### src/rtl/spi_shift_core.sv
// spi_shift_core: master-mode SPI serial engine.
//
// Generates the baud clock sclk from pclk, drives ss/mosi, shifts in miso and
// returns the received word on miso_data together with a one-cycle
// receive_data pulse. Slave mode is not supported; mstr=0 keeps the block idle
// and aborts a running transfer.
//
// Ports:
//   pclk, preset_n        system clock, asynchronous active-low reset
//   mstr, cpol, cpha      master enable, clock polarity, clock phase
//   lsbfe, spiswai        LSB-first enable, stop-in-wait enable
//   sppr, spr             baud prescaler / rate select: half = (sppr+1) << spr
//   spi_mode              00 run, 01 wait, 10 stop
//   send_data, mosi_data  start request and word to transmit
//   miso                  serial input
//   sclk, mosi, ss        serial clock, serial output, slave select (active-low)
//   tip                   transfer in progress
//   receive_data          one-cycle pulse when a word completes
//   miso_data             last received word
module spi_shift_core #(
  parameter int DATA_W = 8
) (
  input  logic              pclk,
  input  logic              preset_n,
  input  logic              mstr,
  input  logic              cpol,
  input  logic              cpha,
  input  logic              lsbfe,
  input  logic              spiswai,
  input  logic [2:0]        sppr,
  input  logic [2:0]        spr,
  input  logic [1:0]        spi_mode,
  input  logic              send_data,
  input  logic [DATA_W-1:0] mosi_data,
  input  logic              miso,
  output logic              sclk,
  output logic              mosi,
  output logic              ss,
  output logic              tip,
  output logic              receive_data,
  output logic [DATA_W-1:0] miso_data
);

  localparam int EDGES = 2 * DATA_W;
  localparam int EW    = $clog2(EDGES + 1);

  typedef enum logic [1:0] {IDLE, XFER, DONE} state_t;

  state_t            state;
  logic [10:0]       baud_cnt;
  logic [10:0]       half_q;
  logic [EW-1:0]     edge_cnt;
  logic [DATA_W-1:0] tx_sh;
  logic [DATA_W-1:0] rx_sh;
  logic              cpha_q;
  logic              lsbfe_q;

  logic              freeze;
  logic [10:0]       half_in;
  logic              baud_wrap;
  logic [EW-1:0]     next_edge;
  logic              do_sample;
  logic              do_drive;

  function automatic logic first_bit(input logic [DATA_W-1:0] d, input logic lsb);
    return lsb ? d[0] : d[DATA_W-1];
  endfunction

  function automatic logic [DATA_W-1:0] shift_tx(input logic [DATA_W-1:0] d,
                                                 input logic lsb);
    return lsb ? {1'b0, d[DATA_W-1:1]} : {d[DATA_W-2:0], 1'b0};
  endfunction

  // LSB-first words enter at the top so the first bit received ends in bit 0.
  function automatic logic [DATA_W-1:0] shift_rx(input logic [DATA_W-1:0] d,
                                                 input logic lsb,
                                                 input logic b);
    return lsb ? {b, d[DATA_W-1:1]} : {d[DATA_W-2:0], b};
  endfunction

  always_comb begin
    freeze    = (spi_mode == 2'b10) || (spi_mode == 2'b01 && spiswai);
    half_in   = ({8'd0, sppr} + 11'd1) << spr;
    baud_wrap = (baud_cnt == half_q - 11'd1);
    next_edge = edge_cnt + EW'(1);
    // Odd edge numbers are leading edges.
    do_sample = baud_wrap && (cpha_q ? !next_edge[0] : next_edge[0]);
    do_drive  = baud_wrap && (cpha_q ? next_edge[0]
                                     : (!next_edge[0] && next_edge != EW'(EDGES)));
  end

  always_ff @(posedge pclk or negedge preset_n) begin
    if (!preset_n) begin
      state        <= IDLE;
      baud_cnt     <= '0;
      half_q       <= 11'd1;
      edge_cnt     <= '0;
      tx_sh        <= '0;
      rx_sh        <= '0;
      cpha_q       <= 1'b0;
      lsbfe_q      <= 1'b0;
      sclk         <= 1'b0;
      mosi         <= 1'b0;
      ss           <= 1'b1;
      tip          <= 1'b0;
      receive_data <= 1'b0;
      miso_data    <= '0;
    end else begin
      // receive_data is a pulse even if a freeze follows the completing cycle.
      receive_data <= 1'b0;
      if (!freeze) begin
        case (state)
          IDLE: begin
            ss   <= 1'b1;
            tip  <= 1'b0;
            sclk <= cpol;
            if (send_data && mstr) begin
              state    <= XFER;
              ss       <= 1'b0;
              tip      <= 1'b1;
              cpha_q   <= cpha;
              lsbfe_q  <= lsbfe;
              half_q   <= half_in;
              baud_cnt <= '0;
              edge_cnt <= '0;
              rx_sh    <= '0;
              if (!cpha) begin
                mosi  <= first_bit(mosi_data, lsbfe);
                tx_sh <= shift_tx(mosi_data, lsbfe);
              end else begin
                tx_sh <= mosi_data;
              end
            end
          end
          XFER: begin
            if (!mstr) begin
              state <= IDLE;
              ss    <= 1'b1;
              tip   <= 1'b0;
              sclk  <= cpol;
            end else if (baud_wrap) begin
              baud_cnt <= '0;
              sclk     <= ~sclk;
              edge_cnt <= next_edge;
              if (do_sample) rx_sh <= shift_rx(rx_sh, lsbfe_q, miso);
              if (do_drive) begin
                mosi  <= first_bit(tx_sh, lsbfe_q);
                tx_sh <= shift_tx(tx_sh, lsbfe_q);
              end
              if (next_edge == EW'(EDGES)) state <= DONE;
            end else begin
              baud_cnt <= baud_cnt + 11'd1;
            end
          end
          DONE: begin
            miso_data    <= rx_sh;
            receive_data <= 1'b1;
            ss           <= 1'b1;
            tip          <= 1'b0;
            state        <= IDLE;
          end
          default: state <= IDLE;
        endcase
      end
    end
  end

endmodule

### config.mk
export PLATFORM = asap7
export DESIGN_NAME = spi_shift_core
export DESIGN_NICKNAME = d
export VERILOG_FILES = /design/src/rtl/spi_shift_core.sv
export SDC_FILE = /design/constraint.sdc
export NUM_CORES = 1
export LEC_CHECK = 0
export ABC_AREA = 1
export BUFFER_PORTS_ARGS = -buffer_cell BUFx4_ASAP7_75t_R
export CORE_ASPECT_RATIO = 1.25
export CORE_MARGIN = 1
export CORE_UTILIZATION = 56
export CORNER = TC
export CTS_BUF_LIST = BUFx4_ASAP7_75t_R
export CTS_CLUSTER_DIAMETER = 50
export DETAILED_ROUTE_END_ITERATION = 10
export PLACE_DENSITY = 0.89
export SLEW_MARGIN = 10
export SYNTH_ARGS = -nofsm -noshare
export SYNTH_HDL_FRONTEND = slang
export SYNTH_SLANG_ARGS = --single-unit
### constraint.sdc
# times in ps, capacitances in fF
create_clock -name pclk -period 370 [get_ports pclk]
set_input_delay 37 -clock pclk [delete_from_list [all_inputs] [get_ports pclk]]
set_output_delay 37 -clock pclk [all_outputs]
set_load 5 [all_outputs]
==> metrics.txt, run 1 <==
max-slew violations 0; Max Root-Sink Buffers 2; nets@finish 658; vias 4784; setup slack at placement -2.70 ps; Die X-Extent 11.7 um; switching power 0.000620 W; Worst EP required 413 ps; Non-Filler Instances 725; Lkg Pwr 56.1 nW; DIE AREA 166 um^2; antenna cells 0; status complete, but fails checks; row count 44; Post-Layout Inst Area 77.1 um^2; YS warnings 1; Vias/cell 6.60; Sequential Area 22.7 um^2; area delta synth->final 16.7%; Setup violations, final 1; crit-path max FO 5; sequential share of power 0.225; maximum VDD drop 5730 uV; Hold Crit Class input port to async pin; Die Y 14.1 um; vias in the first global route 4740; post-synthesis sequential area ratio 0.344; r2r setup slk -1 ps; Tmin final 371 ps; crit end category register; failing checks setup timing; setup ws final -1.05 ps; GRT Overall Usage 0.0960; GR Overflow Total 0; Max Cap Viol 0; Post-DP HPWL 959 um; CTS tree built; Fin. Hold Viols 0; root buf cell BUFx4; Initial Util 0.575; layout cell share with drive strength beyond 1 0.253; area of the multi-input gates 37.5 um^2; Cells after Synth 521; startpoint types register; Reg2Reg Depth 12; syn avg cell area 0.127 um^2; Pwr Total 0.00127 W; RR Endpoint rx_sh[1]; RSZ-0062 raised after global routing true; Clk pwr share 0.096; Cell Area, Synth 66.1 um^2; Clock Latency Late Sink 62 ps; worst path arrival time 415 ps; Post-DRT Antenna Nets 0; Achievable Freq 2700 MHz; Core Region 115 um^2; r2r startpoint half_q[1]; Rel. slew slack 0.512; crit share post-route 1.00; H-tree depth 3; worst hold margin 0.472 ps; largest net degree at the start of global routing 61; Worst-Margin Slew 156 ps; WL/cell 1.69 um; flop and latch count out of synthesis 60; I/O pins 38; Cell variety after synth 31; clk sink count 60; critical path class register to register; CTS buffer count 9; fillers 569; P_int 0.000648 W; cts hold-fix bufs 0; PortBufs 37; Clock Pin Slew Worst Setup and Hold Paths 21 ps; first-pass iteration count of the detailed router 3; drt drc 0; P per Cell Area 16500 mW/mm^2; Max Clock Skew 4.25 ps; Cell Area, Placed 74.9 um^2; Post-Route WL 1230 um; RePlAce Congestion 0.542; Comb pwr share 0.679; sw frac 0.489; DP Cell Count 703; first-pass GRT wire length 2080 um; DRT iter0 DRCs 148
[kinds of logic after synthesis]
family                 share of synthesized area
flip-flops                                 0.344
XOR/XNOR                                  0.0316
AO/OA/AOI/OAI                              0.250
other                                   0.000662
buffers and inverters                     0.0872
AND/OR/NAND/NOR                            0.286
[cell usage in the layout, fill, tap and decap left out, types with 12 or more instances in the layout]
master,n
AND3x1,26
XOR2x2,13
AOI21x1,12
OAI21x1,39
NAND3x1,23
NOR2x1,35
TIEHIx1,60
BUFx3,21
NAND2x1,60
AND2x2,14
BUFx4,48
OA21x2,29
DFFASRHQNx1,60
INVx1,79
AO21x1,52
[worst max-delay path, cell delays in order (launching register included)]
cell and delay [ps]:
DFFASRHQNx1 76, NAND2x2 27, BUFx4f 26, XOR2x2 31, XOR2x2 34, NAND2x1 10, NOR2x1 21, BUFx3 23
NAND3x1 11, AOI21x1 28, BUFx3 36, NAND3x1 15, NAND2x1 14
[what timing repair did]
| item | CTS | global route |
|---|---|---|
| cloned | 0 | 1 |
| setup buffers | 1 | 5 |
| gates resized for setup | 1 | 9 |
| pin swaps | 1 | 4 |
| hold endpoints to repair | 0 | 0 |
| endpoints found under the setup margin | 12 | 29 |
[synth_stat cells]
cell         instances  area share
INVx1               80       0.053
DFFASRHQNx1         60        0.34
NAND2x1             60       0.079
AO21x1              52       0.069
OAI21x1             39       0.069
NOR2x1              35       0.046
OA21x2              29       0.045
AND3x1              26       0.034
NAND3x1             23       0.056
BUFx2               15       0.017
AND2x2              14       0.019
XOR2x2              13       0.032
AOI21x1             12       0.021
OA211x2              7       0.012
OR3x1                7      0.0093
AO22x1               6       0.012
INVx2                6      0.0053
BUFx6f               5       0.011
NAND2x2              5       0.011
NOR3x1               5       0.012
OR2x2                4      0.0053
AO221x1              3      0.0066
AO32x1               3      0.0053
AOI211x1             3      0.0079
NOR2x2               3      0.0066
AND4x1               1      0.0015
BUFx3                1      0.0013
NAND3x2              1      0.0044
OAI22x1              1      0.0022
OR4x1                1      0.0015
TIEHIx1              1     0.00066
[sequential cells by signal, summed over array words and instances (netlist names)]
register / count
mosi: 1
tip: 1
rx_sh: 8
cpha_q: 1
lsbfe_q: 1
half_q: 11
state: 2
miso_data: 8
baud_cnt: 11
receive_data: 1
sclk: 1
tx_sh: 8
ss: 1
edge_cnt: 5
[metrics by stage]
stage                      util  setup TNS [ps]
after floorplan               -               0
after global placement    0.652               0
after detailed placement  0.652           -17.7
after CTS                 0.665               0
after global routing      0.672            -135
final                     0.672           -1.05
[routing by layer]
| layer | share of wire | track usage | routed length (um) | vias up |
|---|---|---|---|---|
| M1 | - | - | - | 1870 |
| M2 | 0.30 | 0.180 | 373 | 2602 |
| M3 | 0.59 | 0.229 | 720 | 277 |
| M4 | 0.076 | 0.0175 | 93 | 35 |
| M5 | 0.033 | 0.0335 | 41 | 0 |
| M6 | 0 | 0 | 0 | 0 |
| M7 | 0 | 0 | 0 | - |
[power by group through the flow]
| stage | logic [W] | clock network [W] | registers, W |
|---|---|---|---|
| floorplan | 0.000706 | 0 | 0.000290 |
| global placement | 0.000811 | 0 | 0.000288 |
| detailed placement | 0.000827 | 0 | 0.000290 |
| CTS | 0.000835 | 0.000122 | 0.000286 |
| global route | 0.000898 | 0.000130 | 0.000289 |
| finish | 0.000861 | 0.000122 | 0.000286 |
[area by class of cell]
class                           count  area share
Inverter                           86      0.0503
Tap cell                           88      0.0333
Clock inverter                      4     0.00302
Timing Repair Buffer               63      0.0834
Sequential cell                    60       0.295
Clock buffer                       11      0.0146
Tie cell                           60      0.0340
Multi-Input combinational cell    353       0.487
[how the worst max path moves through the flow]
stage	from	depth (start not counted)	slack, ps	end
CTS	half_q[3]	12	1	tx_sh[1]
finish	half_q[1]	12	-1	rx_sh[1]
global placement	half_q[1]	12	8	edge_cnt[4]
detailed placement	half_q[3]	12	-3	rx_sh[1]
floorplan	half_q[1]	12	6	rx_sh[1]
global route	half_q[1]	12	-11	tx_sh[1]
Power figures use the tool's default switching activity.
==> inputs of run 2 (changes only) <==
- RECOVER_POWER: unset -> 50
==> run 2 against run 1 <==
  * The run still ends with setup timing unresolved
  * Via count is the same
  * Cell area is essentially flat
  * Sequential share of layout area is essentially flat
  * Clock power is essentially flat
  * Power is essentially flat
  * Largest power group unchanged
  * Critical path type unchanged
  * Worst hold slack gained 13 ps
  * Largest cell class unchanged
  * First-iteration DRC count is the same
  * Maximum frequency is the same
  * Cell count is the same
  * Clock-buffer cell count is the same
  * Clock skew is the same
==> metrics.txt, run 2 (synthesis gave the netlist of run 1 again) <==
status complete, but fails checks; failing checks setup timing; max-slew violations 0 (unchanged); PortBufs 37 (unchanged); Lkg Pwr 56.0 nW (about the same); crit end category register; vias in the first global route 4740 (unchanged); Setup violations, final 1 (unchanged); Hold Crit Class input port to register; startpoint types register; Rel. slew slack 0.189 (-0.323); vias 4784 (unchanged); crit share post-route 1.00 (unchanged); Tmin final 371 ps (unchanged); antenna cells 0 (unchanged); most frequent cells in the layout INVx1, NAND2x1, DFFASRHQNx1, TIEHIx1, AO21x1; hold-critical path depth 3; Max Clock Skew 4.25 ps (unchanged); Max Cap Viol 0 (unchanged); Post-DP HPWL 959 um (unchanged); largest net degree at the start of global routing 61 (unchanged); GRT Overall Usage 0.0960 (unchanged); Die X-Extent 11.7 um (unchanged); min-delay src mstr; fillers 569 (unchanged); Post-DRT Antenna Nets 0 (unchanged); clk sink count 60 (unchanged); CTS buffer count 9 (unchanged); Max Root-Sink Buffers 2 (unchanged); Worst-Margin Slew 259 ps (+103 ps); root buf cell BUFx4; M2 wire length 373 um (unchanged); Clock Latency Late Sink 62 ps (about the same); Worst EP required 413 ps (about the same); worst path arrival time 415 ps (about the same); DIE AREA 166 um^2 (unchanged); Initial Util 0.575 (unchanged); leading cell type in the layout, fill and taps excluded INVx1; Reg2Reg Depth 12 (unchanged); Pwr Total 0.00127 W (about the same); maximum VDD drop 5730 uV (about the same); first-pass GRT wire length 2080 um (unchanged); nets@finish 658 (unchanged); Core Region 115 um^2 (unchanged); Vias/cell 6.60 (unchanged); r2r startpoint half_q[1]; RSZ-0062 raised after global routing true; registers with the most flip-flops baud_cnt x11, half_q x11; Fin. Hold Viols 0 (unchanged); Crit. Startpoint half_q[1]; row count 44 (unchanged); RePlAce Congestion 0.542 (unchanged); DR top layer M5; critical path class register to register; WL M3 720 um (unchanged); Post-Route WL 1230 um (unchanged); first-pass iteration count of the detailed router 3 (unchanged); crit-path max FO 5 (unchanged); DRT iter0 DRCs 148 (unchanged); drt drc 0 (unchanged); RR Endpoint rx_sh[1]; I/O pins 38 (unchanged); r2r setup slk -1 ps (about the same); P per Cell Area 16500 mW/mm^2 (about the same); Worst Setup EP rx_sh[1]; H-tree depth 3 (unchanged); Die Y 14.1 um (unchanged); layout cell share with drive strength beyond 1 0.253 (unchanged); worst hold margin 13.3 ps (+12.8 ps); WL/cell 1.69 um (unchanged); M4 WL 93 um (unchanged); Clock Pin Slew Worst Setup and Hold Paths 21 ps (about the same); CTS tree built; setup ws final -1.05 ps (unchanged); GR Overflow Total 0 (unchanged); Achievable Freq 2700 MHz (unchanged); area delta synth->final 16.7% (about the same)
run 2: changes by cell type in the layout (fill, tap and decap cells not counted):
cell | before | now
BUFx2 | 0 | 1
BUFx4 | 48 | 47
run 2: metal layers:
| metal | vias up | global-route usage |
|---|---|---|
| M1 | 1870 | - |
| M2 | 2602 | 0.180 |
| M3 | 277 | 0.229 |
| M4 | 35 | 0.0175 |
| M5 | 0 | 0.0335 |
| M6 | 0 | 0 |
| M7 | - | 0 |
run 2: worst min-delay path by stage:
stage	end	slack, ps
4_1_cts	tx_sh[5]	1
3_3_place_gp	tip	57
2_1_floorplan	half_q[0]	10
5_1_grt	state[0]	10
3_5_place_dp	tip	58
6_report	state[0]	13
run 2: power breakdown:
part,switching (W),internal (W)
combinational,0.000510,0.000351
clock,0.0000664,0.0000556
sequential,0.0000440,0.000242
run 2: final cells by class:
| cell class | instances | area, um^2 | area share |
|---|---|---|---|
| Sequential cell | 60 | 22.7 | 0.295 |
| Multi-Input combinational cell | 353 | 37.5 | 0.487 |
| Timing Repair Buffer | 63 | 6.40 | 0.0830 |
| Tap cell | 88 | 2.57 | 0.0333 |
| Tie cell | 60 | 2.62 | 0.0340 |
| Clock inverter | 4 | 0.233 | 0.00303 |
| Clock buffer | 11 | 1.12 | 0.0146 |
| Inverter | 86 | 3.88 | 0.0503 |
run 2: metrics by stage:
stage	cell area (um^2)	instances	util	worst slack [ps]	TNS, ps
floorplan	68.7	580	-	6.07	0
global placement	74.9	703	0.652	7.85	0
detailed placement	74.9	703	0.652	-2.70	-17.7
CTS	76.4	719	0.665	1.15	0
global route	77.1	725	0.671	-10.6	-135
finish	77.1	725	0.671	-1.05	-1.05
run 2: critical path, stage by stage (launching register included):
cell and delay (ps):
DFFASRHQNx1 76, NAND2x2 27, BUFx4f 26, XOR2x2 31, XOR2x2 34, NAND2x1 10
NOR2x1 21, BUFx3 23, NAND3x1 11, AOI21x1 28, BUFx3 36, NAND3x1 15
NAND2x1 14
run 2: timing repair:
action                     CTS  global route
hold buffers                 0             0
pin swaps                    1             4
gates resized for setup      1             9
gates cloned                 0             1
setup endpoints to repair   12            29
setup buffers                1             5
==> inputs of run 3 (changes only) <==
- CORE_MARGIN: 1 -> 0.75
==> run 3 against run 2 <==
  * The flow now finishes without violations
  * Clock power increased by 3%
  * Via count increased by 0.27%
  * Clock-buffer cell count decreased by 1
  * Wire length increased by 0.73%
  * Largest cell class unchanged
==> metrics.txt, run 3 (synthesis gave the netlist of run 1 again) <==
I/O pins 38 (unchanged); setup ws final 6.58 ps (+7.63 ps); Setup violations, final 0 (-1); registers with the most flip-flops baud_cnt x11, half_q x11; Fin. Hold Viols 0 (unchanged); crit-path max FO 5 (unchanged); fillers 554 (-2.6%); leading cell type in the layout, fill and taps excluded INVx1; RePlAce Congestion 0.573 (+5.7%); Clock Latency Late Sink 63 ps (about the same); CTS tree built; Crit path max-delay family simple AND/OR/NAND/NOR gates; GRT Overall Usage 0.104 (+0.00800); root buf cell BUFx4; Rel. slew slack 0.136 (-0.0532); Achievable Freq 2750 MHz (+2.1%); Sequential Area 22.7 um^2 (unchanged); Max Root-Sink Buffers 2 (unchanged); CTS buffer count 9 (unchanged); worst path arrival time 407 ps (-7 ps); first-pass iteration count of the detailed router 3 (unchanged); Cell Area, Placed 74.6 um^2 (-0.35%); Post-Route WL 1240 um (+0.73%); layout cell share with drive strength beyond 1 0.259 (+0.00657); Hold Crit Class input port to register; antenna cells 0 (unchanged); largest net degree at the start of global routing 61 (unchanged); Post-Layout Inst Area 77.8 um^2 (+0.93%); Die X-Extent 11.2 um (-4.3%); slowest CP cell DFFASRHQNx1; row count 44 (unchanged); DIE AREA 153 um^2 (-7.7%); setup slack at placement 1.20 ps (+3.90 ps); Initial Util 0.575 (unchanged); crit end category register; Max Cap Viol 0 (unchanged); clk sink count 60 (unchanged); status completed; vias 4797 (+0.27%); startpoint types register; max-slew violations 0 (unchanged); Tmin final 363 ps (-7.63 ps); area delta synth->final 17.8%; maximum VDD drop 5740 uV (+0.25%); drt drc 0 (unchanged); RSZ-0062 raised after global routing true; list of cells traversed by the critical path NAND2x2 -> BUFx4f -> XOR2x2 -> XOR2x2 -> NAND2x1 -> NOR2x1 -> NAND3x1 -> OAI21x1 -> NAND2x2 -> BUFx4f -> OAI21x1 -> NAND2x1; first-pass GRT wire length 2040 um (-1.6%); area of the multi-input gates 37.5 um^2 (unchanged); critical path class register to register; Core Region 115 um^2 (unchanged); WL/cell 1.69 um (-0.23%); Post-DRT Antenna Nets 0 (unchanged); most frequent cells in the layout INVx1, NAND2x1, DFFASRHQNx1, TIEHIx1, AO21x1; Lkg Pwr 57.2 nW (+2.1%); Worst-Margin Slew 276 ps (+17.0 ps); Setup TNS 0 ps (+1.05 ps); Buf/Inv on CP 2 (-1); Vias/cell 6.55 (-0.69%); crit-path max cell delay 72 ps (-4 ps); Clock Pin Slew Worst Setup and Hold Paths 22 ps (about the same); PortBufs 37 (unchanged); Non-Filler Instances 732 (+0.97%); DRT iter0 DRCs 147 (-0.68%); DP Cell Count 700 (-0.43%); H-tree depth 3 (unchanged); nets@finish 664 (+0.91%); Post-DP HPWL 924 um (-3.6%); GR Overflow Total 0 (unchanged); Max Clock Skew 4.01 ps (-0.235 ps); Die Y 13.6 um (-3.5%); vias in the first global route 4755 (+0.32%); Worst EP required 414 ps (about the same); P per Cell Area 16700 mW/mm^2 (+1.2%); crit share post-route 0.982 (-0.0206); r2r setup slk 7 ps (+8 ps)
-- run 3: changes by cell type in the layout (fill, tap and decap cells not counted), sizes merged --
cell	previous run	this run
BUF	74	79
INV	90	92
-- run 3: cell type report --
cell class / count / area share
multi-input cells: 353 / 0.482
flip-flops and latches: 60 / 0.292
repair buffers: 69 / 0.0911
inverters: 86 / 0.0495
tie cells: 60 / 0.0337
well taps: 88 / 0.0330
clock buffers: 10 / 0.0131
clock inverters: 6 / 0.00506
-- run 3: path summary, 6_finish.rpt --
check / start / to / depth (start not counted)
max in group asynchronous: preset_n / half_q[0] / 2
worst min-delay path: spr[1] / half_q[9] / 2
worst max-delay path: half_q[1] / tx_sh[7] / 12
worst max register to register: half_q[1] / tx_sh[7] / 12
min in group asynchronous: preset_n / tx_sh[6] / 2
worst min register to register: tip / tip / 1
-- run 3: metal layers --
metal / routed length [um] / global-route usage / up-vias
M6: 0 / 0 / 0
M3: 700 / 0.240 / 262
M2: 379 / 0.206 / 2607
M1: - / - / 1883
M5: 35 / 0.0313 / 0
M4: 122 / 0.0230 / 45
M7: 0 / 0 / -
-- run 3: what timing repair did --
item                       in CTS  in global routing
setup buffers                   1                 11
gates resized for setup         0                 11
cloned                          0                  3
hold endpoints to repair        1                  0
setup endpoints to repair       4                 30
hold buffers                    1                  0
pin swaps                       0                 16
-- run 3: report_power, final --
part           switching [W]  internal [W]
Clock              0.0000729     0.0000533
Sequential         0.0000431      0.000241
Combinational       0.000518      0.000367
Total               0.000635      0.000662
-- run 3: through the flow --
stage / total power [W] / hold WS [ps] / utilization
after detailed placement: 0.00111 / 58.8 / 0.650
after global placement: 0.00109 / 56.6 / 0.650
after global routing: 0.00135 / 9.98 / 0.678
after CTS: 0.00124 / 12.2 / 0.663
after floorplan: 0.000996 / 10.3 / -
final: 0.00130 / 13.0 / 0.678
